Note: the PDK is modified. The flow below ran on IHP SG13G2 with a modified .lib file, in which the cells' delays, pin capacitances and power were randomly rescaled. The results are therefore not those of the original IHP SG13G2. The other PDK files (.lef, .gds, wire RC) are unchanged.

### src/rtl/bram_bist_pkg.sv
// bram_bist_pkg: shared state encoding, background modes and pattern function for the BRAM march engine.
package bram_bist_pkg;
   typedef enum logic [2:0] {S_IDLE, S_M0, S_M1, S_M2, S_M3, S_DRAIN, S_DONE} state_t;
   localparam logic [1:0] MODE_SOLID = 2'd0;
   localparam logic [1:0] MODE_CHECK = 2'd1;
   localparam logic [1:0] MODE_ADDR = 2'd2;
   localparam int BG_W = 64;
   // Callers keep the low DATA_SZ bits; the reserved mode falls through to solid zeros.
   function automatic logic [BG_W-1:0] background(input logic [BG_W-1:0] addr, input logic [1:0] mode, input int addr_sz);
      logic [BG_W-1:0] p;
      p = '0;
      for (int i = 0; i < BG_W; i++)
         p[i] = mode == MODE_CHECK ? (i[0] ^ addr[0]) : mode == MODE_ADDR ? addr[i % addr_sz] : 1'b0;
      return p;
   endfunction
endpackage

### src/rtl/bram_bist_if.sv
// bram_bist_if: simple-dual-port memory bus between the march engine and the RAM under test.
interface bram_bist_if #(parameter int DATA_SZ = 16, parameter int ADDR_SZ = 8);
   logic wr_en;
   logic [ADDR_SZ-1:0] waddr;
   logic [DATA_SZ-1:0] wdata;
   logic rd_en;
   logic [ADDR_SZ-1:0] raddr;
   logic [DATA_SZ-1:0] rdata;
   modport master (output wr_en, waddr, wdata, rd_en, raddr, input rdata);
   modport slave (input wr_en, waddr, wdata, rd_en, raddr, output rdata);
endinterface

### src/rtl/bist_cmp_pipe.sv
// bist_cmp_pipe: read-latency delay line of {valid, addr, expect} with a compare against returning read data.
module bist_cmp_pipe #(parameter int DATA_SZ = 16, parameter int ADDR_SZ = 8, parameter int LAT = 1) (
   input logic clk,
   input logic rst,
   input logic in_v,
   input logic [ADDR_SZ-1:0] in_addr,
   input logic [DATA_SZ-1:0] in_exp,
   input logic [DATA_SZ-1:0] rdata,
   output logic mismatch,
   output logic drained,
   output logic [ADDR_SZ-1:0] cmp_addr,
   output logic [DATA_SZ-1:0] cmp_exp
);
   localparam logic [LAT-1:0] TOP = LAT'(1) << (LAT - 1);
   logic [LAT-1:0] v;
   logic [ADDR_SZ-1:0] a [LAT];
   logic [DATA_SZ-1:0] e [LAT];
   // A mismatch discards every compare still in flight.
   always_ff @(posedge clk) begin
      for (int i = LAT - 1; i > 0; i--) begin
         v[i] <= v[i-1];
         a[i] <= a[i-1];
         e[i] <= e[i-1];
      end
      v[0] <= in_v;
      a[0] <= in_addr;
      e[0] <= in_exp;
      if (rst || mismatch) v <= '0;
   end
   assign cmp_addr = a[LAT-1];
   assign cmp_exp = e[LAT-1];
   assign mismatch = v[LAT-1] && rdata != e[LAT-1];
   // Only the emerging entry (if any) is left: nothing remains once this cycle's compare retires.
   assign drained = (v & ~TOP) == '0;
endmodule

### src/rtl/bram_bist.sv
// bram_bist: four-element march test over a simple-dual-port BRAM with selectable background,
// stopping on the first mismatch and reporting its address, read data and expected data.
module bram_bist import bram_bist_pkg::*; #(
   parameter int DATA_SZ = 16,
   parameter int ADDR_SZ = 8,
   parameter int RD_LATENCY = 1
) (
   input logic i_clk,
   input logic i_rst,
   input logic i_start,
   input logic [1:0] i_mode,
   bram_bist_if.master mem,
   output logic o_busy,
   output logic o_done,
   output logic o_pass,
   output logic [ADDR_SZ-1:0] o_fail_addr,
   output logic [DATA_SZ-1:0] o_fail_data,
   output logic [DATA_SZ-1:0] o_fail_expect
);
   localparam logic [ADDR_SZ-1:0] LAST = '1;
   state_t state, state_n;
   logic [ADDR_SZ-1:0] addr, addr_n, cmp_addr;
   logic phase, phase_n, wr, rd, start_ok, mismatch, drained, unused_bg;
   logic [1:0] mode;
   logic [BG_W-1:0] bg;
   logic [DATA_SZ-1:0] p, wval, rexp, cmp_exp;
   assign bg = background(BG_W'(addr), mode, ADDR_SZ);
   assign p = bg[DATA_SZ-1:0];
   assign unused_bg = ^bg[BG_W-1:DATA_SZ];
   assign start_ok = i_start && (state == S_IDLE || state == S_DONE);
   assign o_busy = !(state inside {S_IDLE, S_DONE});
   assign o_done = state == S_DONE;
   assign mem.wr_en = wr;
   assign mem.waddr = wr ? addr : '0;
   assign mem.wdata = wr ? wval : '0;
   assign mem.rd_en = rd;
   assign mem.raddr = rd ? addr : '0;
   // M1/M2 spend phase 0 reading and phase 1 writing the same address, so a read never sees its own write.
   always_comb begin
      state_n = state;
      addr_n = addr;
      phase_n = 1'b0;
      wr = 1'b0;
      rd = 1'b0;
      wval = '0;
      rexp = '0;
      case (state)
         S_IDLE, S_DONE: begin
            if (i_start) begin
               state_n = S_M0;
               addr_n = '0;
            end
         end
         S_M0: begin
            wr = 1'b1;
            wval = p;
            addr_n = addr + 1'b1;
            if (addr == LAST) state_n = S_M1;
         end
         S_M1: begin
            rd = !phase;
            wr = phase;
            wval = ~p;
            rexp = p;
            phase_n = !phase;
            if (phase) addr_n = addr + 1'b1;
            if (phase && addr == LAST) begin
               state_n = S_M2;
               addr_n = LAST;
            end
         end
         S_M2: begin
            rd = !phase;
            wr = phase;
            wval = p;
            rexp = ~p;
            phase_n = !phase;
            if (phase) addr_n = addr - 1'b1;
            if (phase && addr == '0) begin
               state_n = S_M3;
               addr_n = '0;
            end
         end
         S_M3: begin
            rd = 1'b1;
            rexp = p;
            addr_n = addr + 1'b1;
            if (addr == LAST) state_n = S_DRAIN;
         end
         S_DRAIN: state_n = drained ? S_DONE : S_DRAIN;
         default: state_n = S_IDLE;
      endcase
      if (mismatch) state_n = S_DONE;
   end
   always_ff @(posedge i_clk) begin
      if (i_rst) begin
         state <= S_IDLE;
         addr <= '0;
         phase <= 1'b0;
         mode <= MODE_SOLID;
         o_pass <= 1'b0;
         o_fail_addr <= '0;
         o_fail_data <= '0;
         o_fail_expect <= '0;
      end else begin
         state <= state_n;
         addr <= addr_n;
         phase <= phase_n;
         if (start_ok) begin
            mode <= i_mode;
            o_pass <= 1'b0;
            o_fail_addr <= '0;
            o_fail_data <= '0;
            o_fail_expect <= '0;
         end
         if (mismatch) begin
            o_pass <= 1'b0;
            o_fail_addr <= cmp_addr;
            o_fail_data <= mem.rdata;
            o_fail_expect <= cmp_exp;
         end else if (state == S_DRAIN && state_n == S_DONE) begin
            o_pass <= 1'b1;
         end
      end
   end
   bist_cmp_pipe #(.DATA_SZ(DATA_SZ), .ADDR_SZ(ADDR_SZ), .LAT(RD_LATENCY)) u_pipe (
      .clk(i_clk),
      .rst(i_rst),
      .in_v(rd),
      .in_addr(addr),
      .in_exp(rexp),
      .rdata(mem.rdata),
      .mismatch(mismatch),
      .drained(drained),
      .cmp_addr(cmp_addr),
      .cmp_exp(cmp_exp)
   );
endmodule

### src/flat_wrapper.sv
// flat-port wrapper written by rule: the top's interface ports become plain ports
module bram_bist_flat import bram_bist_pkg::*;
#(
   parameter int DATA_SZ = 16,
   parameter int ADDR_SZ = 8,
   parameter int RD_LATENCY = 1
)
  (i_clk, i_rst, i_start, i_mode, o_busy, o_done, o_pass, o_fail_addr, o_fail_data, o_fail_expect, mem_wr_en, mem_waddr, mem_wdata, mem_rd_en, mem_raddr, mem_rdata);
  bram_bist_if #(.DATA_SZ(DATA_SZ), .ADDR_SZ(ADDR_SZ)) mem_i ();
  input logic i_clk;
  input logic i_rst;
  input logic i_start;
  input logic [1:0] i_mode;
  output logic o_busy;
  output logic o_done;
  output logic o_pass;
  output logic [ADDR_SZ-1:0] o_fail_addr;
  output logic [DATA_SZ-1:0] o_fail_data;
  output logic [DATA_SZ-1:0] o_fail_expect;
  output wire logic [$bits(mem_i.wr_en)-1:0] mem_wr_en;
  output wire logic [$bits(mem_i.waddr)-1:0] mem_waddr;
  output wire logic [$bits(mem_i.wdata)-1:0] mem_wdata;
  output wire logic [$bits(mem_i.rd_en)-1:0] mem_rd_en;
  output wire logic [$bits(mem_i.raddr)-1:0] mem_raddr;
  input wire logic [$bits(mem_i.rdata)-1:0] mem_rdata;
  assign mem_wr_en = mem_i.wr_en;
  assign mem_waddr = mem_i.waddr;
  assign mem_wdata = mem_i.wdata;
  assign mem_rd_en = mem_i.rd_en;
  assign mem_raddr = mem_i.raddr;
  assign mem_i.rdata = mem_rdata;
  bram_bist #(.DATA_SZ(DATA_SZ), .ADDR_SZ(ADDR_SZ), .RD_LATENCY(RD_LATENCY)) u_core (.i_clk(i_clk), .i_rst(i_rst), .i_start(i_start), .i_mode(i_mode), .mem(mem_i), .o_busy(o_busy), .o_done(o_done), .o_pass(o_pass), .o_fail_addr(o_fail_addr), .o_fail_data(o_fail_data), .o_fail_expect(o_fail_expect));
endmodule
### config.mk
export PLATFORM = ihp-sg13g2
export DESIGN_NAME = bram_bist_flat
export DESIGN_NICKNAME = d
export VERILOG_FILES = /design/src/rtl/bram_bist_pkg.sv /design/src/rtl/bram_bist_if.sv /design/src/rtl/bist_cmp_pipe.sv /design/src/rtl/bram_bist.sv /design/src/flat_wrapper.sv
export SDC_FILE = /design/constraint.sdc
export NUM_CORES = 1
export LEC_CHECK = 0
export CAP_MARGIN = 20
export CORE_ASPECT_RATIO = 0.6
export CORE_MARGIN = 25
export CORE_UTILIZATION = 40
export CTS_BUF_LIST = sg13g2_buf_8
export CTS_CLUSTER_SIZE = 6
export DETAILED_ROUTE_END_ITERATION = 8
export DONT_BUFFER_PORTS = 1
export GPL_ROUTABILITY_DRIVEN = 0
export GPL_TIMING_DRIVEN = 0
export HOLD_SLACK_MARGIN = 0.08
export LIB_FILES = /design/modified/sg13g2_stdcell_typ_1p20V_25C.lib
export SYNTH_ARGS = -nofsm -noshare
export SYNTH_HDL_FRONTEND = slang
export SYNTH_SLANG_ARGS = --single-unit
### constraint.sdc
create_clock -name i_clk -period 4.65 [get_ports i_clk]
set_input_delay 0.2325 -clock i_clk [delete_from_list [all_inputs] [get_ports i_clk]]
set_output_delay 0.2325 -clock i_clk [all_outputs]
set_load 0.1 [all_outputs]
### ihp-sg13g2_excerpts/config.mk
# Excerpt of ihp-sg13g2/config.mk
# The design's config.mk overrides what is set with ?=.
export DONT_USE_CELLS += \
sg13g2_lgcp_1 \
sg13g2_sighold \
sg13g2_slgcp_1 \
sg13g2_dfrbp_2
export CORE_MARGIN ?= 17.5
export PLACE_DENSITY ?= 0.65
export MIN_ROUTING_LAYER    ?= Metal2
export MAX_ROUTING_LAYER    ?= Metal5
### ihp-sg13g2_excerpts/tech.lef
# Excerpt of ihp-sg13g2/lef/sg13g2_tech.lef
LAYER Metal2
  TYPE ROUTING ;
  DIRECTION VERTICAL ;
  PITCH 0.48 ;
  WIDTH 0.20 ;
END Metal2
LAYER Metal3
  TYPE ROUTING ;
  DIRECTION HORIZONTAL ;
  PITCH 0.42 ;
  WIDTH 0.20 ;
END Metal3
LAYER Metal4
  TYPE ROUTING ;
  DIRECTION VERTICAL ;
  PITCH 0.48 ;
  WIDTH 0.20 ;
END Metal4
LAYER Metal5
  TYPE ROUTING ;
  DIRECTION HORIZONTAL ;
  PITCH 0.42 ;
  WIDTH 0.20 ;
END Metal5
# Excerpt of ihp-sg13g2/lef/sg13g2_stdcell.lef
SITE CoreSite
  CLASS CORE ;
  SIZE 0.48 BY 3.78 ;
END CoreSite
### ihp-sg13g2_excerpts/setRC.tcl
# Excerpt of ihp-sg13g2/setRC.tcl
# Resistance in kohm and capacitance in pF, per um of wire. Final timing uses extracted values instead.
set_layer_rc -layer Metal2 -resistance 2.53519E-03 -capacitance 1.69121E-04
set_layer_rc -layer Metal3 -resistance 1.54329E-03 -capacitance 1.82832E-04
set_layer_rc -layer Metal4 -resistance 6.31424E-04 -capacitance 1.66454E-04
set_layer_rc -layer Metal5 -resistance 6.84051E-04 -capacitance 8.57431E-05
set_wire_rc -signal -resistance 2.07259E-03 -capacitance 1.73072E-04
set_wire_rc -clock -resistance 2.48603E-03 -capacitance 1.44812E-04
### ihp-sg13g2_excerpts/modified/cells.lib
/* modified .lib (not the original values) */
/* Excerpt of the modified library that the flow read. It holds, for a selection of cell families,
   the type with the most instances after synthesis of the first run. Some cells of the worst setup
   path after synthesis of the first run are included. Some of that path's arcs have their delay
   table, with only the index points near the path's slews and loads. The other tables are samples,
   cut to their first index points. Everything else is left out. */
/* /design/modified/sg13g2_stdcell_typ_1p20V_25C.lib (modified) */
library (sg13g2_stdcell_typ_1p20V_25C) {
  delay_model : table_lookup;
  capacitive_load_unit (1,pf);
  leakage_power_unit : "1pW";
  time_unit : "1ns";
  voltage_unit : "1V";
  nom_voltage : 1.2;
  power_lut_template (POWER_7x7ds1) {
    variable_1 : input_transition_time;
    variable_2 : total_output_net_capacitance;
  }
  lu_table_template (TIMING_DELAY_7x7ds1) {
    variable_1 : input_net_transition;
    variable_2 : total_output_net_capacitance;
  }
  power_lut_template (passive_POWER_7x1ds1) {
    variable_1 : input_transition_time;
  }
  cell (sg13g2_a22oi_1) {
    area : 10.8486;
    cell_leakage_power : 147.197;
    pin (Y) {
      direction : "output";
      function : "!((A1*A2)+(B1*B2))";
      timing () {
        related_pin : "A1";
        timing_sense : negative_unate;
        timing_type : combinational;
        cell_rise (TIMING_DELAY_7x7ds1) {
          index_1 ("0.0186, 0.0966");
          index_2 ("0.001, 0.0234, 0.039");
          values ( \
            "0.0562383, 0.192972, 0.286771", \
            "0.0853091, 0.22761, 0.321797" \
          );
        }
      }
    }
    pin (A1) {
      direction : "input";
      capacitance : 0.00307257;
      rise_capacitance : 0.00304976;
      fall_capacitance : 0.00309538;
    }
    pin (A2) {
      direction : "input";
      capacitance : 0.00306473;
      rise_capacitance : 0.00311559;
      fall_capacitance : 0.00301389;
    }
    pin (B1) {
      direction : "input";
      capacitance : 0.00300749;
      rise_capacitance : 0.0031433;
      fall_capacitance : 0.00287169;
    }
    pin (B2) {
      direction : "input";
      capacitance : 0.00298524;
      rise_capacitance : 0.003048;
      fall_capacitance : 0.00292248;
    }
  }
  cell (sg13g2_and2_1) {
    area : 9.072;
    cell_leakage_power : 158.251;
    pin (X) {
      direction : "output";
      function : "(A*B)";
      timing () {
        related_pin : "A";
        timing_sense : positive_unate;
        timing_type : combinational;
        cell_rise (TIMING_DELAY_7x7ds1) {
          index_1 ("0.0186, 0.0966, 0.174");
          index_2 ("0.001, 0.0234");
          values ( \
            "0.0742532, 0.151292", \
            "0.110306, 0.188434", \
            "0.133964, 0.213018" \
          );
        }
      }
    }
    pin (A) {
      direction : "input";
      capacitance : 0.00282224;
      rise_capacitance : 0.00282425;
      fall_capacitance : 0.00282022;
    }
    pin (B) {
      direction : "input";
      capacitance : 0.00281509;
      rise_capacitance : 0.00287434;
      fall_capacitance : 0.00275584;
    }
  }
  cell (sg13g2_buf_1) {
    area : 7.2576;
    cell_leakage_power : 99.2853;
    pin (X) {
      direction : "output";
      function : "A";
      timing () {
        related_pin : "A";
        timing_sense : positive_unate;
        timing_type : combinational;
        cell_rise (TIMING_DELAY_7x7ds1) {
          index_1 ("0.0186, 0.0966, 0.174");
          index_2 ("0.001, 0.0234, 0.039, 0.0648");
          values ( \
            "0.0402577, 0.0934052, 0.128702, 0.186963", \
            "0.0672092, 0.120875, 0.156229, 0.214399", \
            "0.0840683, 0.138331, 0.173618, 0.231886" \
          );
        }
      }
    }
    pin (A) {
      direction : "input";
      capacitance : 0.00278397;
      rise_capacitance : 0.00282006;
      fall_capacitance : 0.00274788;
    }
  }
  cell (sg13g2_dfrbpq_1) {
    area : 48.9888;
    cell_leakage_power : 372.677;
    pin (Q) {
      direction : "output";
      function : "IQ";
      timing () {
        related_pin : "CLK";
        timing_sense : non_unate;
        timing_type : rising_edge;
        cell_rise (TIMING_DELAY_7x7ds1) {
          index_1 ("0.0186, 0.0966");
          index_2 ("0.001, 0.0234");
          values ( \
            "0.186011, 0.263652", \
            "0.230721, 0.309045" \
          );
        }
      }
    }
    pin (CLK) {
      direction : "input";
      capacitance : 0.00304665;
      rise_capacitance : 0.00326629;
      fall_capacitance : 0.0027904;
      internal_power () {
        rise_power (passive_POWER_7x1ds1) {
          index_1 ("0.0186, 0.0966");
          values ( \
            "0.0131457, 0.012686" \
          );
        }
      }
    }
    pin (D) {
      direction : "input";
      capacitance : 0.00156158;
      rise_capacitance : 0.00155048;
      fall_capacitance : 0.00157269;
    }
    pin (RESET_B) {
      direction : "input";
      capacitance : 0.00559533;
      rise_capacitance : 0.00560625;
      fall_capacitance : 0.00558622;
    }
    ff (IQ,IQN) {
      clear : "RESET_B'";
      clocked_on : "CLK";
      next_state : "D";
    }
  }
  cell (sg13g2_inv_1) {
    area : 5.4432;
    cell_leakage_power : 39.692;
    pin (Y) {
      direction : "output";
      function : "!(A)";
      timing () {
        related_pin : "A";
        timing_sense : negative_unate;
        timing_type : combinational;
        cell_fall (TIMING_DELAY_7x7ds1) {
          index_1 ("0.6408, 1.263, 2.5074");
          index_2 ("0.001, 0.0234, 0.039");
          values ( \
            "0.073484, 0.247502, 0.316381", \
            "0.0951588, 0.340366, 0.438893", \
            "0.123338, 0.461481, 0.60419" \
          );
        }
      }
    }
    pin (A) {
      direction : "input";
      capacitance : 0.00395708;
      rise_capacitance : 0.0040285;
      fall_capacitance : 0.00388568;
    }
  }
  cell (sg13g2_mux2_1) {
    area : 18.144;
    cell_leakage_power : 130.56;
    pin (X) {
      direction : "output";
      function : "(!S*A0)+(S*A1)";
      timing () {
        related_pin : "A0";
        timing_sense : positive_unate;
        timing_type : combinational;
        cell_rise (TIMING_DELAY_7x7ds1) {
          index_1 ("0.0186, 0.0966");
          index_2 ("0.001, 0.0234, 0.039");
          values ( \
            "0.0909821, 0.172309, 0.223429", \
            "0.13188, 0.213591, 0.264821" \
          );
        }
      }
      internal_power () {
        related_pin : "S";
        rise_power (POWER_7x7ds1) {
          index_1 ("0.0186, 0.0966");
          index_2 ("0.001, 0.0234, 0.039");
          values ( \
            "0.010166, 0.0105923, 0.0106231", \
            "0.0100637, 0.0104683, 0.0105337" \
          );
        }
      }
    }
    pin (A0) {
      direction : "input";
      capacitance : 0.00417083;
      rise_capacitance : 0.00423451;
      fall_capacitance : 0.00410712;
    }
    pin (A1) {
      direction : "input";
      capacitance : 0.00432692;
      rise_capacitance : 0.00439035;
      fall_capacitance : 0.00426348;
    }
    pin (S) {
      direction : "input";
      capacitance : 0.00757546;
      rise_capacitance : 0.00764488;
      fall_capacitance : 0.00750604;
    }
  }
  cell (sg13g2_nand2_1) {
    area : 7.2576;
    cell_leakage_power : 72.3086;
    pin (Y) {
      direction : "output";
      function : "!(A*B)";
    }
    pin (A) {
      direction : "input";
      capacitance : 0.00297251;
      rise_capacitance : 0.00301547;
      fall_capacitance : 0.00292955;
    }
    pin (B) {
      direction : "input";
      capacitance : 0.00306746;
      rise_capacitance : 0.00318891;
      fall_capacitance : 0.00294601;
    }
  }
  cell (sg13g2_nand2b_1) {
    area : 9.072;
    pin (Y) {
      direction : "output";
      function : "!(!A_N*B)";
      timing () {
        related_pin : "B";
        timing_sense : negative_unate;
        timing_type : combinational;
        cell_fall (TIMING_DELAY_7x7ds1) {
          index_1 ("0.0966, 0.174");
          index_2 ("0.001, 0.0234");
          values ( \
            "0.067286, 0.184763", \
            "0.0829685, 0.218714" \
          );
        }
      }
    }
    pin (A_N) {
      direction : "input";
      capacitance : 0.00230945;
      rise_capacitance : 0.00234026;
      fall_capacitance : 0.00227863;
    }
    pin (B) {
      direction : "input";
      capacitance : 0.00311613;
      rise_capacitance : 0.00323802;
      fall_capacitance : 0.00299425;
    }
  }
  cell (sg13g2_nor2_1) {
    area : 7.2576;
    pin (Y) {
      direction : "output";
      function : "!(A+B)";
      timing () {
        related_pin : "B";
        timing_sense : negative_unate;
        timing_type : combinational;
        cell_rise (TIMING_DELAY_7x7ds1) {
          index_1 ("0.174, 0.3294, 0.6408");
          index_2 ("0.039, 0.0648, 0.108");
          values ( \
            "0.449263, 0.65299, 0.993584", \
            "0.542251, 0.752459, 1.09387", \
            "0.69516, 0.934932, 1.29458" \
          );
        }
      }
    }
    pin (A) {
      direction : "input";
      capacitance : 0.00383126;
      rise_capacitance : 0.00379535;
      fall_capacitance : 0.00386717;
    }
    pin (B) {
      direction : "input";
      capacitance : 0.00367802;
      rise_capacitance : 0.00377089;
      fall_capacitance : 0.00358513;
    }
  }
  cell (sg13g2_nor3_1) {
    area : 9.072;
    cell_leakage_power : 103.642;
    pin (Y) {
      direction : "output";
      function : "!(A+B+C)";
      internal_power () {
        related_pin : "C";
        rise_power (POWER_7x7ds1) {
          index_1 ("0.0186, 0.0966");
          index_2 ("0.001, 0.0234");
          values ( \
            "0.00460695, 0.00511371", \
            "0.00439759, 0.004781" \
          );
        }
      }
    }
    pin (A) {
      direction : "input";
      capacitance : 0.00379383;
      rise_capacitance : 0.00374236;
      fall_capacitance : 0.00384529;
    }
    pin (B) {
      direction : "input";
      capacitance : 0.00380805;
      rise_capacitance : 0.00379594;
      fall_capacitance : 0.00382017;
    }
    pin (C) {
      direction : "input";
      capacitance : 0.00365244;
      rise_capacitance : 0.00374999;
      fall_capacitance : 0.00355489;
    }
  }
  cell (sg13g2_o21ai_1) {
    area : 9.072;
    cell_leakage_power : 82.316;
    pin (Y) {
      direction : "output";
      function : "!((A1+A2)*B1)";
      timing () {
        related_pin : "A2";
        timing_sense : negative_unate;
        timing_type : combinational;
        cell_rise (TIMING_DELAY_7x7ds1) {
          index_1 ("0.0186, 0.0966");
          index_2 ("0.0648, 0.108");
          values ( \
            "0.461019, 0.733474", \
            "0.49423, 0.767311" \
          );
        }
      }
    }
    pin (A1) {
      direction : "input";
      capacitance : 0.00370871;
      rise_capacitance : 0.0038106;
      fall_capacitance : 0.00360681;
    }
    pin (A2) {
      direction : "input";
      capacitance : 0.00367466;
      rise_capacitance : 0.00388029;
      fall_capacitance : 0.00346903;
    }
    pin (B1) {
      direction : "input";
      capacitance : 0.00353059;
      rise_capacitance : 0.00362958;
      fall_capacitance : 0.0034316;
    }
  }
  cell (sg13g2_or3_1) {
    area : 12.7008;
    cell_leakage_power : 137.773;
    pin (X) {
      direction : "output";
      function : "(A+B+C)";
      timing () {
        related_pin : "A";
        timing_sense : positive_unate;
        timing_type : combinational;
        cell_rise (TIMING_DELAY_7x7ds1) {
          index_1 ("0.0186, 0.0966");
          index_2 ("0.001, 0.0234, 0.039");
          values ( \
            "0.0529362, 0.108402, 0.144244", \
            "0.0864624, 0.142251, 0.178061" \
          );
        }
      }
    }
    pin (A) {
      direction : "input";
      capacitance : 0.00316496;
      rise_capacitance : 0.00317787;
      fall_capacitance : 0.00315207;
    }
    pin (B) {
      direction : "input";
      capacitance : 0.00308371;
      rise_capacitance : 0.00312854;
      fall_capacitance : 0.00303887;
    }
    pin (C) {
      direction : "input";
      capacitance : 0.00293176;
      rise_capacitance : 0.00304926;
      fall_capacitance : 0.00281427;
    }
  }
  cell (sg13g2_tiehi) {
    area : 7.2576;
    cell_leakage_power : 33.6783;
    pin (L_HI) {
      direction : "output";
      function : "1";
    }
  }
  cell (sg13g2_xnor2_1) {
    area : 14.5152;
    cell_leakage_power : 185.029;
    pin (Y) {
      direction : "output";
      function : "!(A^B)";
      timing () {
        related_pin : "A";
        timing_sense : non_unate;
        timing_type : combinational;
        cell_rise (TIMING_DELAY_7x7ds1) {
          index_1 ("0.0186, 0.0966, 0.174");
          index_2 ("0.001, 0.0234, 0.039");
          values ( \
            "0.0467806, 0.160317, 0.237658", \
            "0.0704665, 0.187981, 0.265636", \
            "0.0851806, 0.211876, 0.290201" \
          );
        }
      }
    }
    pin (A) {
      direction : "input";
      capacitance : 0.00562179;
      rise_capacitance : 0.00565498;
      fall_capacitance : 0.0055886;
    }
    pin (B) {
      direction : "input";
      capacitance : 0.00508831;
      rise_capacitance : 0.00510961;
      fall_capacitance : 0.00506701;
    }
  }
}
(results with the modified .lib)
* Word level (Yosys, flattened, before mapping)
Memory sizes are Yosys's and may differ from the RTL's.
Index checks and enable logic that the tools add are counted.
** Word-level totals
- Register bits after elaboration :: 56
- Output and inout port bits :: 77
- Bits of input ports :: 21
- Logic and storage cells :: 96
- RAM bits :: 24
- Memories :: 2
** Memories
- u_core.u_pipe.e :: words 1, bits a word 16, rd ports 1, clocked after Yosys merged registers in 0, write ports 1, RTL line bist_cmp_pipe.sv:17 : logic [DATA_SZ-1:0] e [LAT];
- u_core.u_pipe.a :: words 1, bits a word 8, rd ports 1, clocked after Yosys merged registers in 0, write ports 1, RTL line bist_cmp_pipe.sv:16 : logic [ADDR_SZ-1:0] a [LAT];
** Cells by class
- Add/subtract/negate cells :: 2
- Reductions and logical operators :: 23
- Bitwise gates (word level) :: 3
- Mux-type cells :: 43
- Equal/unequal tests :: 14
** Operator list (count)
- $mux 8 :: 9
- $mux 16 :: 4
- $pmux 16 s2 :: 2
- $pmux 8 s4 :: 1
- $mux 1 :: 18
- $mux 3 :: 6
- $pmux 3 s6 :: 1
- $ne 16x16->1 :: 1
- $not 16->16 :: 1
- $reduce_or 2->1 :: 7
- $eq 3x3->1 const B :: 4
- $add 8x1->8 const B :: 1
- $eq 8x8->1 const B :: 1
- $logic_not 8->1 :: 1
- $sub 8x1->8 const B :: 1
- $eq 3x2->1 const B :: 2
- $ne 3x1->1 const B :: 2
- $reduce_bool 2->1 :: 3
- $logic_and 1x1->1 :: 5
- $pmux 1 s2 :: 2
- $reduce_and 4->1 :: 1
- $reduce_bool 4->1 :: 1
- $eq 3x1->1 const B :: 1
- $logic_not 3->1 :: 1
- other kinds (6) :: 9

* Logic depth before layout (Yosys ltp)
Gate-level depths: netlist of the first run.
- Word-level depth :: 8
- Depth in mapped cells :: 8
- Gate-level depth less buffers :: 5

* Cells and area by module
From an unflattened synthesis of the first run, not the netlist that was laid out.
** Second synthesis, totals
- Cell total of the unflattened synthesis :: 449
- Area, all modules :: 7580.8 µm²
** By module, submodules not included
- bram_bist :: cells an instance 398, area each 6027.6 µm², times used 1
- bist_cmp_pipe :: cells an instance 51, area each 1553.1 µm², times used 1

* Worst setup path after synthesis of the first run
No wires, ideal clock.
- Path type :: reg-to-output
- From :: register u_core.state[1]
- To :: output port mem_raddr[0]
- Required time :: 4.418 ns
- Stages on the path, launching flop included :: 6
- Setup slack :: 1.914 ns
- Buffers on the path :: 1
- Data arrival time :: 2.503 ns
- Cells stage by stage :: dfrbpq_1 -> buf_1 -> nand2b_1 -> o21ai_1 -> inv_1 -> nor2_1
** On the way
- Word-level cells in the longest chain between the ends :: 4
- Elaborated cells on any way between the ends :: 6
** Ends and longest elaborated chain
- start, declared :: RTL line bram_bist.sv:21 : state_t state, state_n;
- start signal, assigned :: RTL line bram_bist.sv:106 : state <= state_n;
- $eq 3x2->1 :: RTL line bram_bist.sv:47 : case (state)
- $reduce_or 2->1 (no source line)
- $pmux 1 s2 (*) :: RTL line bram_bist.sv:47
- via mem_rd_en :: RTL line flat_wrapper.sv:23 : output wire logic [$bits(mem_i.rd_en)-1:0] mem_rd_en;
- $mux 8 (*) :: RTL line bram_bist.sv:37 : assign mem.raddr = rd ? addr : '0;
- end, declared :: RTL line flat_wrapper.sv:24 : output wire logic [$bits(mem_i.raddr)-1:0] mem_raddr;
The timed path passes the listed nets; every way through them passes the cells marked *.

* Final worst setup path of the first run
- From :: register u_core.state[1]
- To :: output port mem_raddr[5]
Same word-level chain as after synthesis.

* The excerpt's cells in the synthesized netlist of the first run
** Cells by type
- dfrbpq_1 :: count 64, area 3135.3 µm²
- buf_1 :: count 56, area 406.4 µm²
- nor3_1 :: count 51, area 462.7 µm²
- inv_1 :: count 51, area 277.6 µm²
- mux2_1 :: count 42, area 762.0 µm²
- a22oi_1 :: count 26, area 282.1 µm²
- nor2_1 :: count 21, area 152.4 µm²
- xnor2_1 :: count 16, area 232.2 µm²
- nand2_1 :: count 16, area 116.1 µm²
- o21ai_1 :: count 15, area 136.1 µm²
- or3_1 :: count 9, area 114.3 µm²
- nand2b_1 :: count 8, area 72.6 µm²
- and2_1 :: count 3, area 27.2 µm²
- tiehi :: count 1, area 7.3 µm²
- other types (17) :: count 94, area 1057.8 µm²
- total :: count 473, area 7242.1 µm²

* Worst setup path after synthesis of the first run, arc by arc
No wires, ideal clock.
** Launch
- Path type :: reg-to-output
- Clock arrival at the launching flip-flop :: 0.0000 ns
** Arc by arc
- dfrbpq_1 :: timing arc CLK to Q, edge in and out rise to rise, slew at the input 0.0000 ns, load capacitance 0.0057 pF, cell delay 0.1916 ns, arrival at the output 0.1916 ns
- buf_1 :: timing arc A to X, edge in and out rise to rise, slew at the input 0.0419 ns, load capacitance 0.0323 pF, cell delay 0.1217 ns, arrival at the output 0.3134 ns
- nand2b_1 :: timing arc B to Y, edge in and out rise to fall, slew at the input 0.1130 ns, load capacitance 0.0106 pF, cell delay 0.1227 ns, arrival at the output 0.4360 ns
- o21ai_1 :: timing arc A2 to Y, edge in and out fall to rise, slew at the input 0.0906 ns, load capacitance 0.1040 pF, cell delay 0.7396 ns, arrival at the output 1.1756 ns
- inv_1 :: timing arc A to Y, edge in and out rise to fall, slew at the input 0.9468 ns, load capacitance 0.0325 pF, cell delay 0.3419 ns, arrival at the output 1.5175 ns
- nor2_1 :: timing arc B to Y, edge in and out fall to rise, slew at the input 0.2599 ns, load capacitance 0.1000 pF, cell delay 0.9859 ns, arrival at the output 2.5034 ns
** End of the path
- Data arrival time :: 2.5034 ns
- Required time :: 4.4175 ns
- Setup slack :: 1.9141 ns

(results with the modified .lib)
==> results_dict.tcl, run 1 <==
set metrics [dict create \
    clockPowerShare_pct 17.6 \
    cts_tree "built" \
    maxSlewHeadroom_pct 28.5 \
    start_util_pct 41.0 \
    synth_compound_area_share_pct 9.43 \
    synth_area_per_cell_sq_um 15.3 \
    hold_viol_final 0 \
    placed_cell_area_sq_mm 0.00794 \
    yosys_warnings 1 \
    final.setup.tns_ps 0 \
    required_ps 4420 \
    yosysTopAreaCellShare_pct 43.3 \
    synth_comb_area_leader "simple AND/OR/NAND/NOR gates" \
    port_buffers 0 \
    critPathKind "flip-flop to primary output" \
    nWellTaps 0 \
    synth_top_area_cell "dfrbpq_1" \
    max-vdd-ir-drop_mv 5.87 \
    drv_fanout 1 \
    cp-start-kind "flip-flop" \
    switching_share_pct 34.9 \
    ys_types 31 \
    grt_max_degree 17 \
    final_max_slew_viol_count 0 \
    stdcell_area_sq_mm 0.00834 \
    r2r_start "u_core.state[0]" \
    max_freq_mhz 295 \
    crit_path_max_fanout 8 \
    synth_flop_cell "dfrbpq_1" \
    die_area_sq_mm 0.0345 \
    p_comb_share_pct 35.4 \
    failed_checks "fanout limit" \
    fin_crit_ps 3390 \
    drc_errors 0 \
    vias_per_cell 5.85 \
    fp.dieW_um 224 \
    power_density_mw_per_mm2 287 \
    cts_sinks 64 \
    syn2layout_area_growth_pct 15.2 \
    die_h_um 154 \
    cts_setup_buffers 0 \
    pre_cts_ws_ps 1530 \
    min_from "i_mode[1]" \
    finalNetCount 609 \
    intPower_mw 1.56 \
    final-setup-viol-count 0 \
    diodes 0 \
    ios 98 \
    seqPwrFrac_pct 46.9 \
    grt_pass1_vias 3598 \
    power_switching_uw 834 \
    clk_pin_slew_ps 30 \
    grt_setup_unrepaired "no" \
    synth-seq-area-share_pct 43.3 \
    core_sq_mm 0.0177 \
    antenna_found_initial 0 \
    status "finished with violations" \
    worst_pin_slew_ps 1790 \
    worst_slack_ps 1260 \
    synth.top_cells.by_area "dfrbpq_1 43%, mux2_1 11%, nor3_1 6.4%" \
    min_path_type "input pin to flip-flop" \
    leakagePower_nw 383 \
    synthMuxAreaShare_pct 10.5 \
    clk_latency_ps 190 \
    wl_per_cell_um 29.7 \
    synthTopCellsByCount "64 x dfrbpq_1, 56 x buf_1, 51 x inv_1, 51 x nor3_1, 42 x mux2_1" \
    rows 27 \
    max-clock-path-buffers 2 \
    syn_inst 473 \
    endpoint_kind "primary output" \
    drt_iter0_markers 235 \
    cap_violations 0 \
    htree_levels 4 \
    synth.most_common_cell "dfrbpq_1" \
    synth_xor_area_share_pct 3.41 \
    wirelength_mm 17.4 \
    overflow 0 \
    clockRootBuffer "buf_8" \
    post-route-period-util_pct 73.0 \
    drive_gt1_share_pct 4.95 \
    netlist_area_sq_mm 0.00724 \
    hold_ws_ps 165 \
    ys_ff_latch 64 \
    hpwl_mm 14.4 \
    vias 3427 \
    cts_buffers 17 \
    cts-resized-gates 0 \
    final_antenna_net_count 0 \
    synth-simple-area-share_pct 21.5 \
    setup.worst_path.start "u_core.state[1]" \
    dr.pass1.iters 4 \
    grt_pass1_wl_mm 26.3 \
    track_usage_pct 6.79 \
    hold_buffers 0 \
    worstPathArrival_ps 3160 \
    clock_skew_ps 8.54 \
]
power by group through the flow:
stage / combinational [mW] / sequential (mW) / clock [mW]
3_3_place_gp: 0.768 / 1.13 / 0
2_1_floorplan: 0.659 / 1.11 / 0
4_1_cts: 0.832 / 1.12 / 0.428
3_5_place_dp: 0.829 / 1.13 / 0
6_report: 0.847 / 1.12 / 0.421
5_1_grt: 0.899 / 1.13 / 0.450
sequential cells by signal, indices dropped and copies added, names as in the netlist, 2 cells and up:
signal,count
u_core.addr,8
u_core.mode,2
u_core.o_fail_addr,8
u_core.o_fail_data,16
u_core.o_fail_expect,8
u_core.state,3
u_core.u_pipe.a,8
u_core.u_pipe.e,8
worst max-delay path, cell delays in order, from the launching register on:
cell and delay, ps:
dfrbpq_1 210, buf_1 80, buf_1 130, nor2b_1 330
nand2_1 130, buf_1 80, buf_1 130, o21ai_1 430
inv_1 310, buf_1 190, nor2_1 940
metrics by stage:
step           util, %  std cells  total power, mW
6_report          47.2        586             2.39
5_1_grt           47.2        586             2.48
4_1_cts           47.2        586             2.38
3_5_place_dp      44.9        569             1.96
3_3_place_gp      43.5        536             1.90
2_1_floorplan        -        536             1.77
routing by layer:
| metal | wire (um) | vias up | global-route usage, % |
|---|---|---|---|
| Metal5 | 27 | - | 0 |
| Metal4 | 265 | 4 | 0.115 |
| Metal3 | 9320 | 60 | 13.1 |
| Metal2 | 7800 | 1578 | 14.0 |
| Metal1 | - | 1785 | - |
layout by cell type (no fill, tap or decap), drive strengths merged:
master and instances:
or2 1, a21o 2, xnor2 16, a221oi 9
nand4 3, o21ai 15, xor2 1, a22oi 26
nand2b 8, buf 114, nand3 11, a21oi 12
mux2 42, nor2b 39, or3 9, or4 1
inv 51, and4 2, nor3 51, dfrbpq 64
nor4 3, nand2 16, and2 3, tiehi 64
nor2 23
layout make-up:
type                            instances  area, sq um
Sequential cell                        64         3140
Clock buffer                           17          401
Timing Repair Buffer                   33          240
Buffer                                 64          570
Inverter                               51          278
Tie cell                               64          464
Fill cell                            1071         9340
Multi-Input combinational cell        293         3250
cell families (layout without fill, tap and decap cells):
| group | after synthesis | count (layout) |
|---|---|---|
| AND/OR/NAND/NOR | 170 | 170 |
| flip-flops | 64 | 64 |
| other | 1 | 64 |
| AO/OA/AOI/OAI | 64 | 64 |
| buffers and inverters | 115 | 165 |
| multiplexers | 42 | 42 |
| XOR/XNOR | 17 | 17 |
worst paths after layout:
check             slack [ps]  cells past startpoint                     to
hold / removal           170                      2         u_core.mode[1]
hold reg to reg          250                      0  u_core.u_pipe.a[0][7]
setup reg to reg        2400                      8         u_core.addr[6]
setup / recovery        1260                     10           mem_raddr[5]
Note: power is estimated with default switching activity, not from simulation.
==> inputs of run 2 (changes only) <==
Settings changed: ABC_AREA from default to 1.
Clock period 4.65 ns to 3.4 ns, I/O delays scaled along.
(results with the modified .lib)
==> run 2 against run 1 <==
Net effect:
- synthesized cell count shrank 7.6%
- power grew 33%
- critical endpoint is now mem_wdata[14]
- setup slack lost 810 ps
- largest cell class is now flip-flops and latches
- combinational power grew 23%
- the run still ends with fanout limit unresolved
- clock power grew 36%
- synthesized area shrank 14%
- non-clock buffer count shrank 43
==> results_dict.tcl, run 2 <==
set metrics [dict create \
    final_antenna_net_count 0 \
    ys_ff_latch 64 \
    die_area_sq_mm 0.0311 \
    clk_latency_ps 190 \
    port_buffers 0 \
    yosysTopAreaCellShare_pct 50.1 \
    holdPathStages 2 \
    fp.dieW_um 212 \
    synth_top_area_cell "dfrbpq_1" \
    synthTopCellsByCount "68 x nand2_1, 64 x dfrbpq_1, 61 x nand3_1" \
    path_cells "nand2_2 > buf_1 > inv_1 > nand2_1 > nand2_1 > buf_1 > o21ai_1 > a21oi_1 > buf_1" \
    grt_pass1_wl_mm 22.7 \
    cts-resized-gates 0 \
    cp-start-kind "flip-flop" \
    start_util_pct 41.2 \
    cts_buffers 17 \
    diodes 0 \
    wirelength_mm 15.1 \
    final_max_slew_viol_count 0 \
    largest_reg_flops 16 \
    required_ps 3230 \
    post-route-period-util_pct 86.8 \
    ios 98 \
    syn_inst 437 \
    status "finished with violations" \
    nWellTaps 0 \
    leakagePower_nw 323 \
    cpMostUsedCell "buf_1" \
    grt_setup_unrepaired "no" \
    cts_setup_buffers 0 \
    synth.top_cells.by_area "dfrbpq_1 50%, nand3_1 8.8%, nand2_1 7.9%" \
    critPathKind "flip-flop to primary output" \
    dr.pass1.iters 4 \
    max-clock-path-buffers 2 \
    ys_types 23 \
    nFillCells 915 \
    r2r_start "u_core.state[2]" \
    max_freq_mhz 339 \
    critical_path_buf_inv_count 4 \
    cts_tree "built" \
    layoutNonFillerInstCount 538 \
    grt_pass1_vias 3124 \
    antenna_found_initial 0 \
    vias 3211 \
    vias_per_cell 5.97 \
    worstPathArrival_ps 2780 \
    drv_fanout 1 \
    power_density_mw_per_mm2 437 \
    reg2reg_to "u_core.o_fail_data[13]" \
    hpwl_mm 12.4 \
    clockRootBuffer "buf_8" \
    finalNetCount 561 \
    max-vdd-ir-drop_mv 6.44 \
    mostFrequentLayoutCell "nand2_1" \
    stdcell_area_sq_mm 0.00727 \
    worst_pin_slew_ps 1200 \
    clock_skew_ps 4.61 \
    hold_buffers 0 \
    hold_viol_final 0 \
    final-setup-viol-count 0 \
    htree_levels 4 \
    drc_errors 0 \
    dp_cells 521 \
    endpoint_kind "primary output" \
    drive_gt1_share_pct 7.99 \
    clk_pin_slew_ps 20 \
    critPathMaxStageDelay_ps 770 \
    cap_violations 0 \
    maxSlewHeadroom_pct 52.2 \
    wl_per_cell_um 28.1 \
    core_sq_mm 0.0152 \
    synth-seq-area-share_pct 50.1 \
    fin_crit_ps 2950 \
    grt_max_degree 17 \
    synth_area_per_cell_sq_um 14.3 \
    min_from "mem_rdata[14]" \
    critPathTopFamily "buffers and inverters" \
    synth.most_common_cell "nand2_1" \
    rows 25 \
    track_usage_pct 6.57 \
    overflow 0 \
    drt_iter0_markers 203 \
    yosys_warnings 1 \
    ff2ff_path_depth 10 \
    syn2layout_area_growth_pct 16.1 \
    cts_sinks 64 \
    crit_path_max_fanout 8 \
    netlist_area_sq_mm 0.00626 \
    r2r_slack_ps 1250 \
    failed_checks "fanout limit" \
    die_h_um 147 \
    final.setup.tns_ps 0 \
    placed_cell_area_sq_mm 0.00687 \
    synth_flop_cell "dfrbpq_1" \
    regMostFlops "u_core.o_fail_data" \
    min_path_type "input pin to flip-flop" \
    worstHoldEndpoint "u_core.o_fail_data[14]" \
    cp_slowest_cell "a21oi_1" \
    most-common-layout-cells "68 x nand2_1, 64 x dfrbpq_1, 64 x tiehi" \
]
## run 2: worst reg2reg max path, delay by kind of cell (launching register included)
family | cells | stage delay, ps
xor+xnor | 1 | 160
flops | 1 | 290
simple gates | 3 | 810
compound gates | 1 | 90
buf+inv | 5 | 660
## run 2: cell families after synthesis
logic type	Yosys count	share of synthesized area, %
buffers and inverters	76	7.85
DFF	64	50.1
AOI/OAI and AO/OA	107	16.0
other	1	0.116
and+or+nand+nor	183	24.5
xor gates and xnor gates	6	1.39
## run 2: how the worst max path moves through the flow
stage	start	to	cells after the start
2_1_floorplan	u_core.state[0]	mem_waddr[0]	6
3_3_place_gp	u_core.state[0]	mem_wdata[14]	7
3_5_place_dp	u_core.state[0]	mem_wdata[14]	9
4_1_cts	u_core.state[0]	mem_wdata[14]	9
5_1_grt	u_core.state[0]	mem_wdata[12]	9
6_report	u_core.state[0]	mem_wdata[14]	9
## run 2: area by class of cell
type | instances | area, sq um | share of cell area [%]
repair buffers | 21 | 152 | 2.10
multi-input cells | 296 | 2630 | 36.1
inverters | 43 | 252 | 3.47
flip-flops and latches | 64 | 3140 | 43.1
clock buffers | 17 | 401 | 5.51
plain buffers | 33 | 240 | 3.29
tie cells | 64 | 464 | 6.39
## run 2: metrics by stage
step	util [%]	total power [mW]	setup WS (ps)	hold slack [ps]
floorplan	-	2.38	985	264
global placement	44.2	2.55	679	303
detailed placement	45.2	2.60	705	304
CTS	47.9	3.19	483	98.4
global route	47.9	3.32	332	91.3
finish	47.9	3.18	447	111
## run 2: metal layers
| layer | routed length [um] | share of wire [%] | global-route usage, % | vias to the layer above |
|---|---|---|---|---|
| Metal1 | - | - | - | 1627 |
| Metal2 | 7010 | 46 | 14.5 | 1487 |
| Metal3 | 7680 | 51 | 12.0 | 93 |
| Metal4 | 430 | 2.8 | 0 | 4 |
| Metal5 | 8 | 0.053 | 0 | - |
## run 2: report_power, final
part	switching, mW	internal (mW)
clock	0.232	0.342
sequential	0.157	1.41
combinational	0.793	0.243
total	1.18	2.00
==> inputs of run 3 (changes only) <==
Settings changed: ABC_AREA 1 to 0, CORE_ASPECT_RATIO 0.6 to default.
Clock period 3.4 ns to 2.8 ns, I/O delays scaled along.
(results with the modified .lib)
==> run 3 against run 2 <==
Net effect:
- the flow still finishes with violations (fanout limit)
- design area rose by 17%
- power rose by 25%
- wire length rose by 9.7%
- clock skew rose by 4.0 ps
- sequential power rose by 18%
- die area rose by 9.6%
- sequential share of layout area fell by 6.2 points
- cell count rose by 9.5%
- register-to-register slack got worse by 700 ps
- utilization rose by 0.11 points
- critical endpoint is now mem_raddr[5]
- largest power group unchanged
- highest routed layer unchanged
==> results_dict.tcl, run 3 (synthesized netlist as in run 1, its figures left out) <==
set metrics [dict create \
    max-vdd-ir-drop_mv 5.56 \
    drc_errors 0 \
    clk_pin_slew_ps 20 \
    cts_tree "built" \
    cpMostUsedCell "buf_1" \
    most-common-layout-cells "90 x buf_1, 64 x dfrbpq_1, 64 x tiehi" \
    critPathTopFamily "compound AO/OA/AOI/OAI gates" \
    stdcell_area_sq_mm 0.00850 \
    regMostFlops "u_core.o_fail_data" \
    hold_viol_final 0 \
    crit_path_max_fanout 8 \
    critPathMaxStageDelay_ps 800 \
    pre_cts_ws_ps -76.6 \
    fp.dieW_um 185 \
    overflow 0 \
    grt_max_degree 17 \
    cap_violations 0 \
    max_freq_mhz 381 \
    final-setup-viol-count 0 \
    endpoint_kind "primary output" \
    required_ps 2660 \
    die_h_um 185 \
    wl_per_cell_um 28.2 \
    worst_slack_ps 176 \
    drt_iter0_markers 227 \
    leakagePower_nw 384 \
    largest_reg_flops 16 \
    htree_levels 4 \
    track_usage_pct 6.58 \
    critPathKind "flip-flop to primary output" \
    fin_crit_ps 2620 \
    grt_setup_unrepaired "no" \
    post-route-period-util_pct 93.7 \
    cts_sinks 64 \
    power_density_mw_per_mm2 467 \
    clock_skew_ps 8.61 \
    wl_metal2_mm 8.16 \
    grt_pass1_wl_mm 24.9 \
    port_buffers 0 \
    core_sq_mm 0.0177 \
    nWellTaps 0 \
    path_cells "buf_1 > buf_1 > nand2b_1 > o21ai_1 > inv_1 > buf_1 > nor2_2" \
    metal4_length_um 586 \
    regArea_sq_mm 0.00314 \
    power_mw 3.97 \
    worst_pin_slew_ps 1180 \
    diodes 0 \
    hpwl_mm 13.4 \
    cts_buffers 17 \
    dr.pass1.iters 4 \
    route.metal3.wl_mm 7.80 \
    drive_gt1_share_pct 9.17 \
    worstPathArrival_ps 2480 \
    wirelength_mm 16.6 \
    start_util_pct 40.9 \
    cp-start-kind "flip-flop" \
    final_max_slew_viol_count 0 \
    max-clock-path-buffers 2 \
    utilization_pct 48.0 \
    clk_latency_ps 190 \
    final_antenna_net_count 0 \
    status "finished with violations" \
    grt_pass1_vias 3507 \
    vias 3507 \
    topRoutingLayerUsed "Metal5" \
    nFillCells 1038 \
    multi_input_area_sq_mm 0.00337 \
    placed_cell_area_sq_mm 0.00793 \
    die_area_sq_mm 0.0341 \
    drv_fanout 1 \
    syn2layout_area_growth_pct 17.4 \
    critical_path_buf_inv_count 4 \
    rows 35 \
    finalNetCount 612 \
    antenna_found_initial 0 \
    clockRootBuffer "buf_8" \
    ios 98 \
    vias_per_cell 5.95 \
    cp_slowest_cell "o21ai_1" \
    failed_checks "fanout limit" \
    min_path_type "input pin to flip-flop" \
    maxSlewHeadroom_pct 52.9 \
    mostFrequentLayoutCell "buf_1" \
]
-- run 3: metal layers --
layer	vias to the layer above	track usage, %
Metal1	1797	-
Metal2	1589	15.6
Metal3	115	11.0
Metal4	6	0.172
Metal5	-	0
-- run 3: power breakdown --
group | switching [mW] | internal [mW] | total (mW)
combinational | 0.935 | 0.481 | 1.42
sequential | 0.156 | 1.70 | 1.86
clock | 0.281 | 0.415 | 0.696
total | 1.37 | 2.60 | 3.97
-- run 3: cell type report --
class	count	area share [%]
Multi-Input combinational cell	293	39.7
Tie cell	64	5.46
Timing Repair Buffer	36	3.29
Sequential cell	64	36.9
Buffer	64	6.70
Inverter	51	3.27
Clock buffer	17	4.72
-- run 3: stage by stage --
| step | setup TNS (ps) | hold slack (ps) | std cells |
|---|---|---|---|
| global route | 0 | 196 | 589 |
| CTS | -2270 | 195 | 587 |
| detailed placement | -558 | 247 | 568 |
| floorplan | 0 | 232 | 536 |
| global placement | -1160 | 235 | 536 |
| finish | 0 | 208 | 589 |
-- run 3: final timing paths --
kind                                 startpoint                     end  slack, ps  cells past startpoint
worst max-delay path            u_core.state[2]            mem_raddr[5]        180                      7
worst min-delay path              mem_rdata[13]  u_core.o_fail_data[13]        210                      2
worst max register to register  u_core.state[0]          u_core.addr[7]        550                      8
worst min register to register   u_core.addr[7]   u_core.u_pipe.a[0][7]        250                      0
-- run 3: worst register-to-register path, stage by stage, from the launching register on --
cell      delay (ps)
dfrbpq_1         210
buf_2            100
nor2b_1           80
buf_1             90
buf_1            140
and2_1           400
nor2_1           640
a21oi_1          230
a221oi_1         180
-- run 3: what timing repair did --
| action | CTS | global route |
|---|---|---|
| hold buffers | 2 | 0 |
| cloned | 0 | 0 |
| setup buffers | 0 | 1 |
| pin swaps | 0 | 2 |
| endpoints found under the setup margin | 24 | 8 |
| resized for setup | 16 | 9 |
| hold endpoints to repair | 2 | 0 |
